`src/rtl/tia_hsync_counter_core_if.sv`:
```
// ---------------------------------------------------------------------------
// tia_hsync_counter_core_if
//
// Purpose:
//   Bundles the RSYNC request and all horizontal timebase outputs of the TIA
//   horizontal counter front end. clk and reset are not part of the bundle.
//
// Signals:
//   rsyn      RSYNC strobe into the core (sampled on clk)
//   hphi1     phase-1 enable, one clk in four
//   hphi2     phase-2 enable, one clk in four, two clks after hphi1
//   rsynl     latched RSYNC request
//   rsynd     rsynl delayed to the next phase-1 edge
//   lfsr_out  6-bit LFSR horizontal counter state
//   shb, shs, rhs, rcb, rhb, lrhb, cnt
//             single-state decodes of lfsr_out
//   hcount    binary index 0..56 of lfsr_out (only with TIA_HCOUNT_INDEX_EN)
//
// Modports:
//   slave   the counter core (drives everything except rsyn)
//   master  the consumer / stimulus side (drives rsyn)
//
// Build option:
//   TIA_HCOUNT_INDEX_EN  adds the hcount signal to both modports.
// ---------------------------------------------------------------------------
interface tia_hsync_counter_core_if;
  logic       rsyn;
  logic       hphi1;
  logic       hphi2;
  logic       rsynl;
  logic       rsynd;
  logic [5:0] lfsr_out;
  logic       shb;
  logic       shs;
  logic       rhs;
  logic       rcb;
  logic       rhb;
  logic       lrhb;
  logic       cnt;
`ifdef TIA_HCOUNT_INDEX_EN
  logic [5:0] hcount;
`endif

  modport slave (
    input  rsyn,
    output hphi1,
    output hphi2,
    output rsynl,
    output rsynd,
    output lfsr_out,
    output shb,
    output shs,
    output rhs,
    output rcb,
    output rhb,
    output lrhb,
`ifdef TIA_HCOUNT_INDEX_EN
    output cnt,
    output hcount
`else
    output cnt
`endif
  );

  modport master (
    output rsyn,
    input  hphi1,
    input  hphi2,
    input  rsynl,
    input  rsynd,
    input  lfsr_out,
    input  shb,
    input  shs,
    input  rhs,
    input  rcb,
    input  rhb,
    input  lrhb,
`ifdef TIA_HCOUNT_INDEX_EN
    input  cnt,
    input  hcount
`else
    input  cnt
`endif
  );
endinterface

```
`src/rtl/tia_hsync_counter_core.sv`:
```
// ---------------------------------------------------------------------------
// tia_hsync_counter_core
//
// Purpose:
//   Horizontal timebase front end of the TIA. A 4-bit one-hot ring divides
//   the colour clock by four into two non-overlapping phase enables. A 6-bit
//   LFSR steps once per ring revolution and wraps after 57 states, giving the
//   228 colour clocks of one scan line. Seven fixed LFSR states are decoded
//   into strobes for the downstream horizontal timing logic.
//
// Ports:
//   clk    colour clock, all state changes on its rising edge
//   reset  asynchronous active-high reset
//   bus    tia_hsync_counter_core_if.slave
//            in : rsyn
//            out: hphi1, hphi2, rsynl, rsynd, lfsr_out,
//                 shb, shs, rhs, rcb, rhb, lrhb, cnt, [hcount]
//
// Build option:
//   TIA_HCOUNT_INDEX_EN  when defined, adds bus.hcount, the binary position
//                        (0..56) of the current LFSR state within the line.
// ---------------------------------------------------------------------------
module tia_hsync_counter_core (
  input logic                     clk,
  input logic                     reset,
  tia_hsync_counter_core_if.slave bus
);

  // Phase ring encodings. The ring only ever holds one of these four values.
  localparam logic [3:0] RING_IDLE = 4'b0001;
  localparam logic [3:0] RING_PH1  = 4'b0010;
  localparam logic [3:0] RING_GAP  = 4'b0100;
  localparam logic [3:0] RING_PH2  = 4'b1000;

  // Counter states that produce the horizontal strobes.
  localparam logic [5:0] LFSR_ZERO = 6'b000000;
  localparam logic [5:0] DEC_SHB   = 6'b010100;
  localparam logic [5:0] DEC_SHS   = 6'b111100;
  localparam logic [5:0] DEC_RHS   = 6'b110111;
  localparam logic [5:0] DEC_RCB   = 6'b001111;
  localparam logic [5:0] DEC_RHB   = 6'b011100;
  localparam logic [5:0] DEC_LRHB  = 6'b010111;
  localparam logic [5:0] DEC_CNT   = 6'b101100;

  logic [3:0] ring;
  logic [5:0] lfsr;
  logic [5:0] lfsr_next;
  logic       rsynl_q;
  logic       rsynd_q;
  logic       hphi1_edge;
  logic       hphi2_edge;
  logic       lfsr_load;
  logic       dec_shb;

  // The clock edge that closes a phase cycle is identified by the ring bit
  // that is currently high; an RSYNC on that same edge suppresses the step.
  assign hphi1_edge = (ring == RING_PH1);
  assign hphi2_edge = (ring == RING_PH2) && !bus.rsyn;

  // End of line and a pending RSYNC both restart the count from zero
  // instead of stepping.
  assign lfsr_load  = dec_shb || rsynl_q;

  // XNOR feedback keeps the all-zero state legal; 111111 is the lock-up
  // state of this polynomial and can only be left through RSYNC.
  assign lfsr_next  = {~(lfsr[0] ^ lfsr[1]), lfsr[5:1]};

  // Phase ring: rotates left every clock, RSYNC parks it at the idle
  // position so both phase enables stay low while RSYNC is held.
  always_ff @(posedge clk or posedge reset) begin
    if (reset) begin
      ring <= RING_IDLE;
    end else if (bus.rsyn) begin
      ring <= RING_IDLE;
    end else begin
      unique case (ring)
        RING_IDLE: ring <= RING_PH1;
        RING_PH1:  ring <= RING_GAP;
        RING_GAP:  ring <= RING_PH2;
        RING_PH2:  ring <= RING_IDLE;
        default:   ring <= RING_IDLE;
      endcase
    end
  end

  // Horizontal counter: advances only at the end of a phase-2 cycle.
  always_ff @(posedge clk or posedge reset) begin
    if (reset) begin
      lfsr <= LFSR_ZERO;
    end else if (hphi2_edge) begin
      lfsr <= lfsr_load ? LFSR_ZERO : lfsr_next;
    end
  end

  // RSYNC latch: set by the raw strobe, cleared by the phase-2 edge that
  // performs the resulting counter restart.
  always_ff @(posedge clk or posedge reset) begin
    if (reset) begin
      rsynl_q <= 1'b0;
    end else if (bus.rsyn) begin
      rsynl_q <= 1'b1;
    end else if (hphi2_edge && rsynl_q) begin
      rsynl_q <= 1'b0;
    end
  end

  // Delayed RSYNC: resampled at the end of every phase-1 cycle.
  always_ff @(posedge clk or posedge reset) begin
    if (reset) begin
      rsynd_q <= 1'b0;
    end else if (hphi1_edge) begin
      rsynd_q <= rsynl_q;
    end
  end

`ifdef TIA_HCOUNT_INDEX_EN
  logic [5:0] hcount_q;

  // Binary shadow of the LFSR position, kept in lock-step with it.
  always_ff @(posedge clk or posedge reset) begin
    if (reset) begin
      hcount_q <= 6'd0;
    end else if (hphi2_edge) begin
      hcount_q <= lfsr_load ? 6'd0 : hcount_q + 6'd1;
    end
  end

  assign bus.hcount = hcount_q;
`else
  // Without the index option the LFSR state is the only position output.
`endif

  assign dec_shb      = (lfsr == DEC_SHB);

  assign bus.hphi1    = ring[1];
  assign bus.hphi2    = ring[3];
  assign bus.rsynl    = rsynl_q;
  assign bus.rsynd    = rsynd_q;
  assign bus.lfsr_out = lfsr;

  assign bus.shb      = dec_shb;
  assign bus.shs      = (lfsr == DEC_SHS);
  assign bus.rhs      = (lfsr == DEC_RHS);
  assign bus.rcb      = (lfsr == DEC_RCB);
  assign bus.rhb      = (lfsr == DEC_RHB);
  assign bus.lrhb     = (lfsr == DEC_LRHB);
  assign bus.cnt      = (lfsr == DEC_CNT);

endmodule

```
`src/flat_wrapper.sv`:
```
// flat-port wrapper written by rule: the top's interface ports become plain ports
module tia_hsync_counter_core_flat 
  (clk, reset, bus_rsyn, bus_hphi1, bus_hphi2, bus_rsynl, bus_rsynd, bus_lfsr_out, bus_shb, bus_shs, bus_rhs, bus_rcb, bus_rhb, bus_lrhb, bus_cnt);
  tia_hsync_counter_core_if bus_i ();
  input logic clk;
  input logic reset;
  input wire logic [$bits(bus_i.rsyn)-1:0] bus_rsyn;
  output wire logic [$bits(bus_i.hphi1)-1:0] bus_hphi1;
  output wire logic [$bits(bus_i.hphi2)-1:0] bus_hphi2;
  output wire logic [$bits(bus_i.rsynl)-1:0] bus_rsynl;
  output wire logic [$bits(bus_i.rsynd)-1:0] bus_rsynd;
  output wire logic [$bits(bus_i.lfsr_out)-1:0] bus_lfsr_out;
  output wire logic [$bits(bus_i.shb)-1:0] bus_shb;
  output wire logic [$bits(bus_i.shs)-1:0] bus_shs;
  output wire logic [$bits(bus_i.rhs)-1:0] bus_rhs;
  output wire logic [$bits(bus_i.rcb)-1:0] bus_rcb;
  output wire logic [$bits(bus_i.rhb)-1:0] bus_rhb;
  output wire logic [$bits(bus_i.lrhb)-1:0] bus_lrhb;
  output wire logic [$bits(bus_i.cnt)-1:0] bus_cnt;
  assign bus_i.rsyn = bus_rsyn;
  assign bus_hphi1 = bus_i.hphi1;
  assign bus_hphi2 = bus_i.hphi2;
  assign bus_rsynl = bus_i.rsynl;
  assign bus_rsynd = bus_i.rsynd;
  assign bus_lfsr_out = bus_i.lfsr_out;
  assign bus_shb = bus_i.shb;
  assign bus_shs = bus_i.shs;
  assign bus_rhs = bus_i.rhs;
  assign bus_rcb = bus_i.rcb;
  assign bus_rhb = bus_i.rhb;
  assign bus_lrhb = bus_i.lrhb;
  assign bus_cnt = bus_i.cnt;
  tia_hsync_counter_core u_core (.clk(clk), .reset(reset), .bus(bus_i));
endmodule
```
`config.mk`:
```
export PLATFORM = asap7
export DESIGN_NAME = tia_hsync_counter_core_flat
export DESIGN_NICKNAME = d
export VERILOG_FILES = /design/src/rtl/tia_hsync_counter_core_if.sv /design/src/rtl/tia_hsync_counter_core.sv /design/src/flat_wrapper.sv
export SDC_FILE = /design/constraint.sdc
export NUM_CORES = 1
export LEC_CHECK = 0
export BUFFER_PORTS_ARGS = -buffer_cell BUFx4_ASAP7_75t_R
export CORE_MARGIN = 1.2
export CORE_UTILIZATION = 55
export CORNER = BC
export CTS_CLUSTER_SIZE = 14
export DETAILED_ROUTE_END_ITERATION = 16
export GPL_ROUTABILITY_DRIVEN = 1
export PLACE_DENSITY = 0.88
export SLEW_MARGIN = 10
export SYNTH_ARGS = -nofsm -noshare
export SYNTH_HDL_FRONTEND = slang
export SYNTH_SLANG_ARGS = --single-unit
```
`constraint.sdc`:
```
# times in ps, capacitances in fF
create_clock -name clk -period 340 [get_ports clk]
set_input_delay 68 -clock clk [delete_from_list [all_inputs] [get_ports clk]]
set_output_delay 68 -clock clk [all_outputs]
set_load 1 [all_outputs]
```
==> impl_metrics.py, run 1 <==
metrics = {
    "setup_path": {
        "critical-path-max-stage-delay_ps": 60,
        "required_ps": 272,
        "critPathKind": "flip-flop to output port",
        "slowest_stage": "DFFASRHQNx1",
        "crit_chain": "INVx2, OR4x1, OR3x1, INVx1, BUFx4",
        "critPathCaptureType": "output port",
        "cp_max_fo": 6,
        "start_kind": "flip-flop",
        "arrival_ps": 179,
    },
    "routing": {
        "vias": 738,
        "vias_per_cell": 5.766,
        "drt_first_pass_iters": 2,
        "drt_iter0_drc": 30,
        "drc": 0,
        "wl_um": 179,
        "antenna_left": 0,
        "wire_per_inst_um": 1.398,
    },
    "placement": {
        "placed_cell_area_um2": 12.67,
        "port_buffers": 19,
        "place_congestion": 0.5179,
        "dpl.hpwl_um": 146.7,
    },
    "status": {
        "status": "complete, no violations",
    },
    "sta": {
        "final_hold_viol_count": 0,
        "fin_setup_tns_ps": 0,
        "setup_viol_count_final": 0,
        "finalCritPeriodShare_pct": 72.62,
        "rsz0062_at_grt": "no",
        "min_period_ps": 246.9,
        "slew_headroom_pct": 76.50,
        "fmax_mhz": 4050,
        "worst_pin_slew_ps": 75.19,
        "slew_violations": 0,
        "fin_skew_ps": 1.831,
    },
    "clock_tree": {
        "post-cts-setup-buffer-count": 0,
        "max-clock-path-buffers": 2,
        "root_buffer": "BUFx2",
        "cts_tree": "done",
        "cts.repair.resized": 0,
        "cts_buffers": 3,
        "cts.htree.levels": 1,
        "clkTransAtPathRegs_ps": 17,
        "clock_latency_ps": 30,
        "hold_buffers": 0,
        "clkSinkCount": 12,
    },
    "logic_synthesis": {
        "synth_area_per_cell_um2": 0.1429,
        "synthesis.instances": 66,
        "synth_seq_cells": 12,
        "synthDistinctLibCells": 23,
        "synth_seq_area_share_pct": 48.22,
        "netlist_area_um2": 9.433,
        "yosysWarningCount": 1,
    },
    "floorplan": {
        "boundaryPins": 20,
        "die_height_um": 6.541,
        "die_w_um": 6.541,
        "rows": 14,
        "core_area_um2": 15.31,
        "die_area_um2": 42.78,
        "start_util_pct": 61.62,
    },
    "cells_and_area": {
        "fillers": 65,
        "final_cell_mix": "BUFx4 (19), DFFASRHQNx1 (12), TIEHIx1 (12), INVx1 (9), AND3x1 (7)",
        "design_area_um2": 13.06,
        "finalNetCount": 104,
        "final_common_cell": "BUFx4",
        "areaGrowthSynthToFinish_pct": 38.49,
        "n_antenna_cell": 0,
        "drive_gt1_share_pct": 40.00,
    },
    "grt": {
        "track_usage_pct": 5.646,
        "grt_pass1_vias": 713,
        "grt_max_degree": 13,
        "grt_pass1_wl_um": 300,
        "grt_overflow": 0,
    },
    "power": {
        "ir_worst_vdd_uv": 2441,
        "p_leak_nw": 7.793,
        "total_power_mw": 0.1178,
        "power_density_nw_per_um2": 9020,
    },
    "job": {
        "maxCapViolCount": 0,
    },
    "hold_path": {
        "hp-class": "flip-flop to flip-flop",
    },
}
per-stage QoR:
stage                     util, %  setup slack (ps)  hold slack, ps  std cells
after global placement      82.76             132.3           47.19        124
after floorplan                 -             149.2           44.38         77
after detailed placement    82.76             129.4           47.39        124
after CTS                   85.33             94.87           47.24        128
final                       85.33             93.09           47.74        128
after global routing        85.33             88.10           48.90        128
sequential cells by signal (all words and copies together), names as in the netlist:
name                 cells
u_core.bus.rsynd         1
u_core.bus.rsynl         1
u_core.bus.lfsr_out      6
u_core.ring              4
cells in the mapped netlist:
library cell / n / area (um^2)
AND4x1: 2 / 0.2041
OAI22x1: 3 / 0.4374
DFFASRHQNx1: 12 / 4.549
AND5x2: 1 / 0.2916
OR5x1: 1 / 0.1166
INVx4: 1 / 0.08748
INVx1: 9 / 0.3937
OA21x2: 2 / 0.2041
OR4x2: 1 / 0.1166
OR3x1: 1 / 0.08748
AND3x1: 7 / 0.6124
AO21x2: 3 / 0.3062
NOR2x1: 3 / 0.2624
OR4x1: 1 / 0.1021
AO21x1: 1 / 0.08748
TIEHIx1: 1 / 0.04374
NAND2x1: 5 / 0.4374
INVx2: 6 / 0.3499
XNOR2x2: 1 / 0.1604
NOR3x1: 1 / 0.1604
OR3x2: 1 / 0.1021
AND5x1: 2 / 0.2333
AND2x2: 1 / 0.08748
cell families after synthesis:
kind of cell,count (synthesis),synth area share [%]
AND/OR/NAND/NOR,27,29.83
buffers and inverters,16,8.810
flip-flops,12,48.22
AO/OA/AOI/OAI,9,10.97
XOR/XNOR,1,1.700
other,1,0.4637
routing by layer:
layer | GRT usage, % | wire length (um) | vias up
M2 | 10.65 | 57 | 387
M7 | 0 | 0 | -
M3 | 11.55 | 90 | 54
M4 | 2.198 | 18 | 19
M5 | 3.179 | 13 | 0
M1 | - | - | 278
M6 | 0 | 0 | 0
where the power goes:
group | internal (mW) | switching (mW) | total [mW]
clock | 0.0250 | 0.0179 | 0.0429
combinational | 0.0113 | 0.0109 | 0.0223
sequential | 0.0463 | 0.00636 | 0.0527
total | 0.0826 | 0.0352 | 0.118
path summary, 6_finish.rpt:
check	startpoint	end	slack, ps	cells past startpoint
max in group asynchronous	reset	u_core.ring[0]$_DFF_PP1_	247	2
worst min register to register	u_core.bus.lfsr_out[3]$_DFFE_PP0P_	u_core.bus.lfsr_out[3]$_DFFE_PP0P_	48	1
min in group asynchronous	reset	u_core.bus.lfsr_out[5]$_DFFE_PP0P_	57	2
worst max register to register	u_core.ring[3]$_DFF_PP0_	u_core.bus.lfsr_out[0]$_DFFE_PP0P_	184	4
worst min-delay path	u_core.bus.lfsr_out[3]$_DFFE_PP0P_	u_core.bus.lfsr_out[3]$_DFFE_PP0P_	48	1
worst max-delay path	u_core.bus.lfsr_out[1]$_DFFE_PP0P_	bus_shs	93	5
final cells by class:
class / instances / area, um^2 / area share [%]
clock buffer: 4 / 0.3937 / 3.013
inverter: 16 / 0.8311 / 6.362
multi-input combinational: 37 / 4.010 / 30.69
sequential: 12 / 4.549 / 34.82
tap: 28 / 0.8165 / 6.250
tie: 12 / 0.5249 / 4.018
timing repair buffer: 19 / 1.939 / 14.84
worst max-delay path: cells and delay by family (launching register included):
kind                   cells  cell delay, ps
buffers and inverters      3              36
and+or+nand+nor            2              52
DFF                        1              60
No activity file was read; power rests on OpenSTA's default activity.
==> run 2: changes to the inputs <==
Settings changed: CORE_UTILIZATION 55 to 46, PLACE_DENSITY 0.88 to 0.8.
Clock period 340 ps to 226 ps, I/O delays scaled along.
==> run 2 against run 1 <==
- register-to-register slack worse by 110 ps
- worst hold slack worse by 17 ps
- wire length decreased by 1.7%
- largest cell class unchanged
- combinational power rose by 51%
- final cell count rose by 2.3%
- clock power decreased by 4%
- design area down 0.45%
- global-route usage fell by 0.75 points
- non-clock buffer count is the same
- largest power group unchanged
==> impl_metrics.py, run 2 (synthesized netlist as in run 1, its figures left out) <==
metrics = {
    "power": {
        "ir_worst_vdd_uv": 2490,
        "p_leak_nw": 7.641,
        "power_density_nw_per_um2": 11840,
    },
    "setup_path": {
        "crit_buf_inv": 3,
        "critical-path-max-stage-delay_ps": 58,
        "critical_path_depth": 5,
        "required_ps": 181,
        "crit_family": "flip-flops",
        "timing.reg2reg.setup_slack_ps": 70,
        "critPathKind": "flip-flop to output port",
        "rr_endpoint": "u_core.bus.lfsr_out[0]$_DFFE_PP0P_",
        "crit_chain": "INVx2, OR4x1, OR3x1, INVx1, BUFx4",
        "cp_max_fo": 6,
        "ff2ff_path_depth": 4,
        "arrival_ps": 175,
        "critPathCaptureType": "output port",
        "slowest_stage": "DFFASRHQNx1",
        "r2r-start": "u_core.ring[3]$_DFF_PP0_",
        "start_kind": "flip-flop",
    },
    "job": {
        "maxCapViolCount": 0,
    },
    "placement": {
        "placed_cell_area_um2": 12.79,
        "dp.cells": 128,
        "port_buffers": 19,
        "place_congestion": 0.4616,
        "dpl.hpwl_um": 149.3,
        "place_ws_ps": 39.37,
    },
    "cells_and_area": {
        "final_common_cell": "BUFx4",
        "finish.utilization_pct": 67.17,
        "n_antenna_cell": 0,
        "seq_area_um2": 4.549,
        "multi_input_area_um2": 4.010,
        "largest_reg_flops": 6,
        "areaGrowthSynthToFinish_pct": 37.87,
        "fillers": 100,
        "instances_no_fill": 131,
        "design_area_um2": 13.01,
        "final_cell_mix": "BUFx4 (19), DFFASRHQNx1 (12), TIEHIx1 (12), INVx1 (9), AND3x1 (7)",
        "finalNetCount": 104,
        "drive_gt1_share_pct": 39.39,
    },
    "routing": {
        "antenna_left": 0,
        "drt_iter0_drc": 7,
        "drc": 0,
        "drt_first_pass_iters": 2,
        "wl_um": 176,
        "wire_per_inst_um": 1.344,
        "vias": 708,
        "vias_per_cell": 5.405,
    },
    "grt": {
        "grt_max_degree": 13,
        "track_usage_pct": 4.895,
        "grt_pass1_vias": 662,
        "grt_overflow": 0,
        "grt_pass1_wl_um": 305,
    },
    "clock_tree": {
        "hold_buffers": 0,
        "max-clock-path-buffers": 2,
        "clkSinkCount": 12,
        "clock_latency_ps": 29,
        "cts.htree.levels": 1,
        "cts_tree": "done",
        "cts.repair.resized": 0,
        "post-cts-setup-buffer-count": 0,
        "cts_buffers": 3,
        "clkTransAtPathRegs_ps": 15,
        "root_buffer": "BUFx2",
    },
    "floorplan": {
        "die_area_um2": 48.00,
        "rows": 16,
        "die_w_um": 6.928,
        "start_util_pct": 48.72,
        "boundaryPins": 20,
        "die_height_um": 6.928,
        "core_area_um2": 19.36,
    },
    "sta": {
        "fin_setup_tns_ps": 0,
        "slew_headroom_pct": 76.96,
        "fin_skew_ps": 1.879,
        "finalCritPeriodShare_pct": 97.39,
        "fmax_mhz": 4543,
        "worst_pin_slew_ps": 73.71,
        "min_period_ps": 220.1,
        "setup_slack_ps": 5.903,
        "slew_violations": 0,
        "rsz0062_at_grt": "no",
        "final_hold_viol_count": 0,
        "setup_viol_count_final": 0,
    },
    "hold_path": {
        "hp-start": "bus_rsyn",
        "hold-path-endpoint": "u_core.ring[2]$_DFF_PP0_",
        "whs_path_depth": 2,
        "hp-class": "input port to flip-flop",
    },
    "status": {
        "status": "complete, no violations",
    },
}
-- run 2: worst max path at each step --
stage / slack (ps) / from / endpoint
floorplan: 58 / u_core.bus.lfsr_out[1]$_DFFE_PP0P_ / bus_shs
global placement: 41 / u_core.bus.lfsr_out[1]$_DFFE_PP0P_ / bus_shs
detailed placement: 39 / u_core.bus.lfsr_out[1]$_DFFE_PP0P_ / bus_shs
CTS: 6 / u_core.bus.lfsr_out[1]$_DFFE_PP0P_ / bus_shs
global route: 0.3 / u_core.bus.lfsr_out[1]$_DFFE_PP0P_ / bus_shs
finish: 6 / u_core.bus.lfsr_out[1]$_DFFE_PP0P_ / bus_shs
-- run 2: worst reg2reg max path, stage delays in order, from the launching register on --
cell and delay (ps):
DFFASRHQNx1 55, INVx4 11, AND5x2 43, AND3x1 22, AO21x2 12
-- run 2: report_power, final --
part           leakage (nW)  total (mW)  switching, mW  internal [mW]
Combinational          6.13      0.0336         0.0165         0.0170
Clock                 0.130      0.0410         0.0231         0.0179
Sequential             1.38      0.0795        0.00967         0.0698
-- run 2: cell type report --
cell class,count,share of cell area [%]
repair buffers,19,14.91
multi-input cells,37,30.83
inverters,16,6.390
flip-flops and latches,12,34.98
tie cells,12,4.036
clock buffers,3,1.682
well taps,32,7.175
-- run 2: metrics by stage --
stage               power (mW)  hold slack [ps]
detailed placement      0.1147            47.86
CTS                     0.1548            30.97
global route            0.1595            30.58
global placement        0.1141            47.40
floorplan               0.1020            43.01
finish                  0.1540            30.94
-- run 2: metal layers --
| layer | wire length (um) | up-vias | GRT usage, % | share of wire (%) |
|---|---|---|---|---|
| M1 | - | 277 | - | - |
| M2 | 69 | 378 | 10.80 | 39 |
| M3 | 86 | 46 | 9.524 | 49 |
| M4 | 16 | 7 | 1.542 | 9.1 |
| M5 | 4 | 0 | 2.023 | 2.3 |
| M6 | 0 | 0 | 0 | 0 |
| M7 | 0 | - | 0 | 0 |
==> run 3: changes to the inputs <==
Settings changed: CORE_UTILIZATION 46 to 51, PLACE_DENSITY 0.8 to 0.83.
Clock period 226 ps to 250 ps, I/O delays scaled along.
==> run 3 against run 2 <==
- sequential power down 9.4%
- clock power down 8.5%
- register-to-register slack better by 22 ps
==> impl_metrics.py, run 3 (synthesized netlist as in run 1, its figures left out) <==
metrics = {
    "cells_and_area": {
        "areaGrowthSynthToFinish_pct": 37.25,
        "drive_gt1_share_pct": 39.39,
        "design_area_um2": 12.95,
        "final_cell_mix": "BUFx4 (19), DFFASRHQNx1 (12), TIEHIx1 (12), INVx1 (9), AND3x1 (7)",
        "final_common_cell": "BUFx4",
        "finalNetCount": 104,
        "largest_reg_flops": 6,
        "n_antenna_cell": 0,
        "instances_no_fill": 129,
        "finish.utilization_pct": 75.90,
    },
    "floorplan": {
        "start_util_pct": 55.30,
        "rows": 15,
        "die_area_um2": 44.89,
        "die_w_um": 6.700,
        "die_height_um": 6.700,
        "core_area_um2": 17.06,
        "boundaryPins": 20,
    },
    "power": {
        "pwr-share-clk_pct": 26.8,
        "switching_share_pct": 32.32,
        "power_density_nw_per_um2": 10810,
        "combPwrFrac_pct": 21.7,
        "power.switching_mw": 0.04523,
        "p_int_mw": 0.09471,
        "p_seq_share_pct": 51.5,
        "total_power_mw": 0.1399,
        "p_leak_nw": 7.641,
        "ir_worst_vdd_uv": 3356,
    },
    "routing": {
        "wire_per_inst_um": 1.465,
        "wl_um": 189,
        "vias": 711,
        "drc": 0,
        "wl_m2_um": 61,
        "top_layer_used": "M5",
        "drt_iter0_drc": 34,
        "vias_per_cell": 5.512,
        "wl_m3_um": 92,
        "antenna_left": 0,
        "drt_first_pass_iters": 4,
        "m4_length_um": 26,
    },
    "sta": {
        "finalCritPeriodShare_pct": 90.59,
        "worst_pin_slew_ps": 74.43,
        "slew_headroom_pct": 76.74,
        "holdWs_ps": 35.73,
        "setup_slack_ps": 23.52,
        "setup_viol_count_final": 0,
        "final_hold_viol_count": 0,
        "fin_skew_ps": 2.051,
        "fmax_mhz": 4415,
        "rsz0062_at_grt": "no",
        "min_period_ps": 226.5,
        "slew_violations": 0,
        "fin_setup_tns_ps": 0,
    },
    "clock_tree": {
        "hold_buffers": 0,
        "max-clock-path-buffers": 2,
        "cts.htree.levels": 1,
        "clkSinkCount": 12,
        "root_buffer": "BUFx2",
        "clock_latency_ps": 30,
        "cts_tree": "done",
        "clkTransAtPathRegs_ps": 15,
        "cts.repair.resized": 0,
        "post-cts-setup-buffer-count": 0,
        "cts_buffers": 3,
    },
    "setup_path": {
        "start_kind": "flip-flop",
        "critPathCaptureType": "output port",
        "arrival_ps": 176,
        "cp_max_fo": 6,
        "critPathKind": "flip-flop to output port",
        "timing.reg2reg.setup_slack_ps": 92,
        "required_ps": 200,
    },
    "grt": {
        "grt_max_degree": 13,
        "grt_overflow": 0,
        "track_usage_pct": 5.916,
        "grt_pass1_wl_um": 323,
        "grt_pass1_vias": 714,
    },
    "status": {
        "status": "complete, no violations",
    },
    "hold_path": {
        "hp-class": "input port to flip-flop",
    },
    "placement": {
        "placed_cell_area_um2": 12.73,
        "place_congestion": 0.4850,
        "dp.cells": 126,
        "port_buffers": 19,
        "dpl.hpwl_um": 158.2,
        "place_ws_ps": 57.08,
    },
    "job": {
        "maxCapViolCount": 0,
    },
}
run 3: cell counts in the layout (fill, tap and decap cells not counted):
No cell type changed its count.
run 3: final timing paths:
kind / start / endpoint / cells past startpoint
setup / recovery: u_core.bus.lfsr_out[1]$_DFFE_PP0P_ / bus_shs / 5
hold / removal: bus_rsyn / u_core.ring[2]$_DFF_PP0_ / 2
setup reg to reg: u_core.ring[3]$_DFF_PP0_ / u_core.bus.lfsr_out[0]$_DFFE_PP0P_ / 4
hold reg to reg: u_core.bus.rsynd$_DFFE_PP0P_ / u_core.bus.rsynd$_DFFE_PP0P_ / 2
max in group asynchronous: reset / u_core.ring[0]$_DFF_PP1_ / 2
min in group asynchronous: reset / u_core.ring[2]$_DFF_PP0_ / 2
run 3: worst max-delay path: stages (launching register included):
cell and delay [ps]:
DFFASRHQNx1 59, INVx2 13, OR4x1 30, OR3x1 22
INVx1 6, BUFx4 17
run 3: power by group through the flow:
stage | Combinational, mW | Sequential [mW] | Clock (mW)
2_1_floorplan | 0.0199 | 0.0723 | 0
3_3_place_gp | 0.0300 | 0.0730 | 0
3_5_place_dp | 0.0305 | 0.0734 | 0
4_1_cts | 0.0306 | 0.0720 | 0.0381
5_1_grt | 0.0326 | 0.0726 | 0.0404
6_report | 0.0304 | 0.0720 | 0.0375
run 3: layout make-up:
class	count	area, um^2
clock buffers	3	0.2187
inverters	16	0.8311
flip-flops and latches	12	4.549
tie cells	12	0.5249
repair buffers	19	1.939
well taps	30	0.8748
fillers	92	4.112
multi-input cells	37	4.010
run 3: routing by layer:
metal / global-route usage, % / vias to the layer above
M1: - / 277
M2: 11.13 / 375
M3: 12.28 / 47
M4: 3.395 / 12
M5: 2.196 / 0
M6: 0 / 0
M7: 0 / -
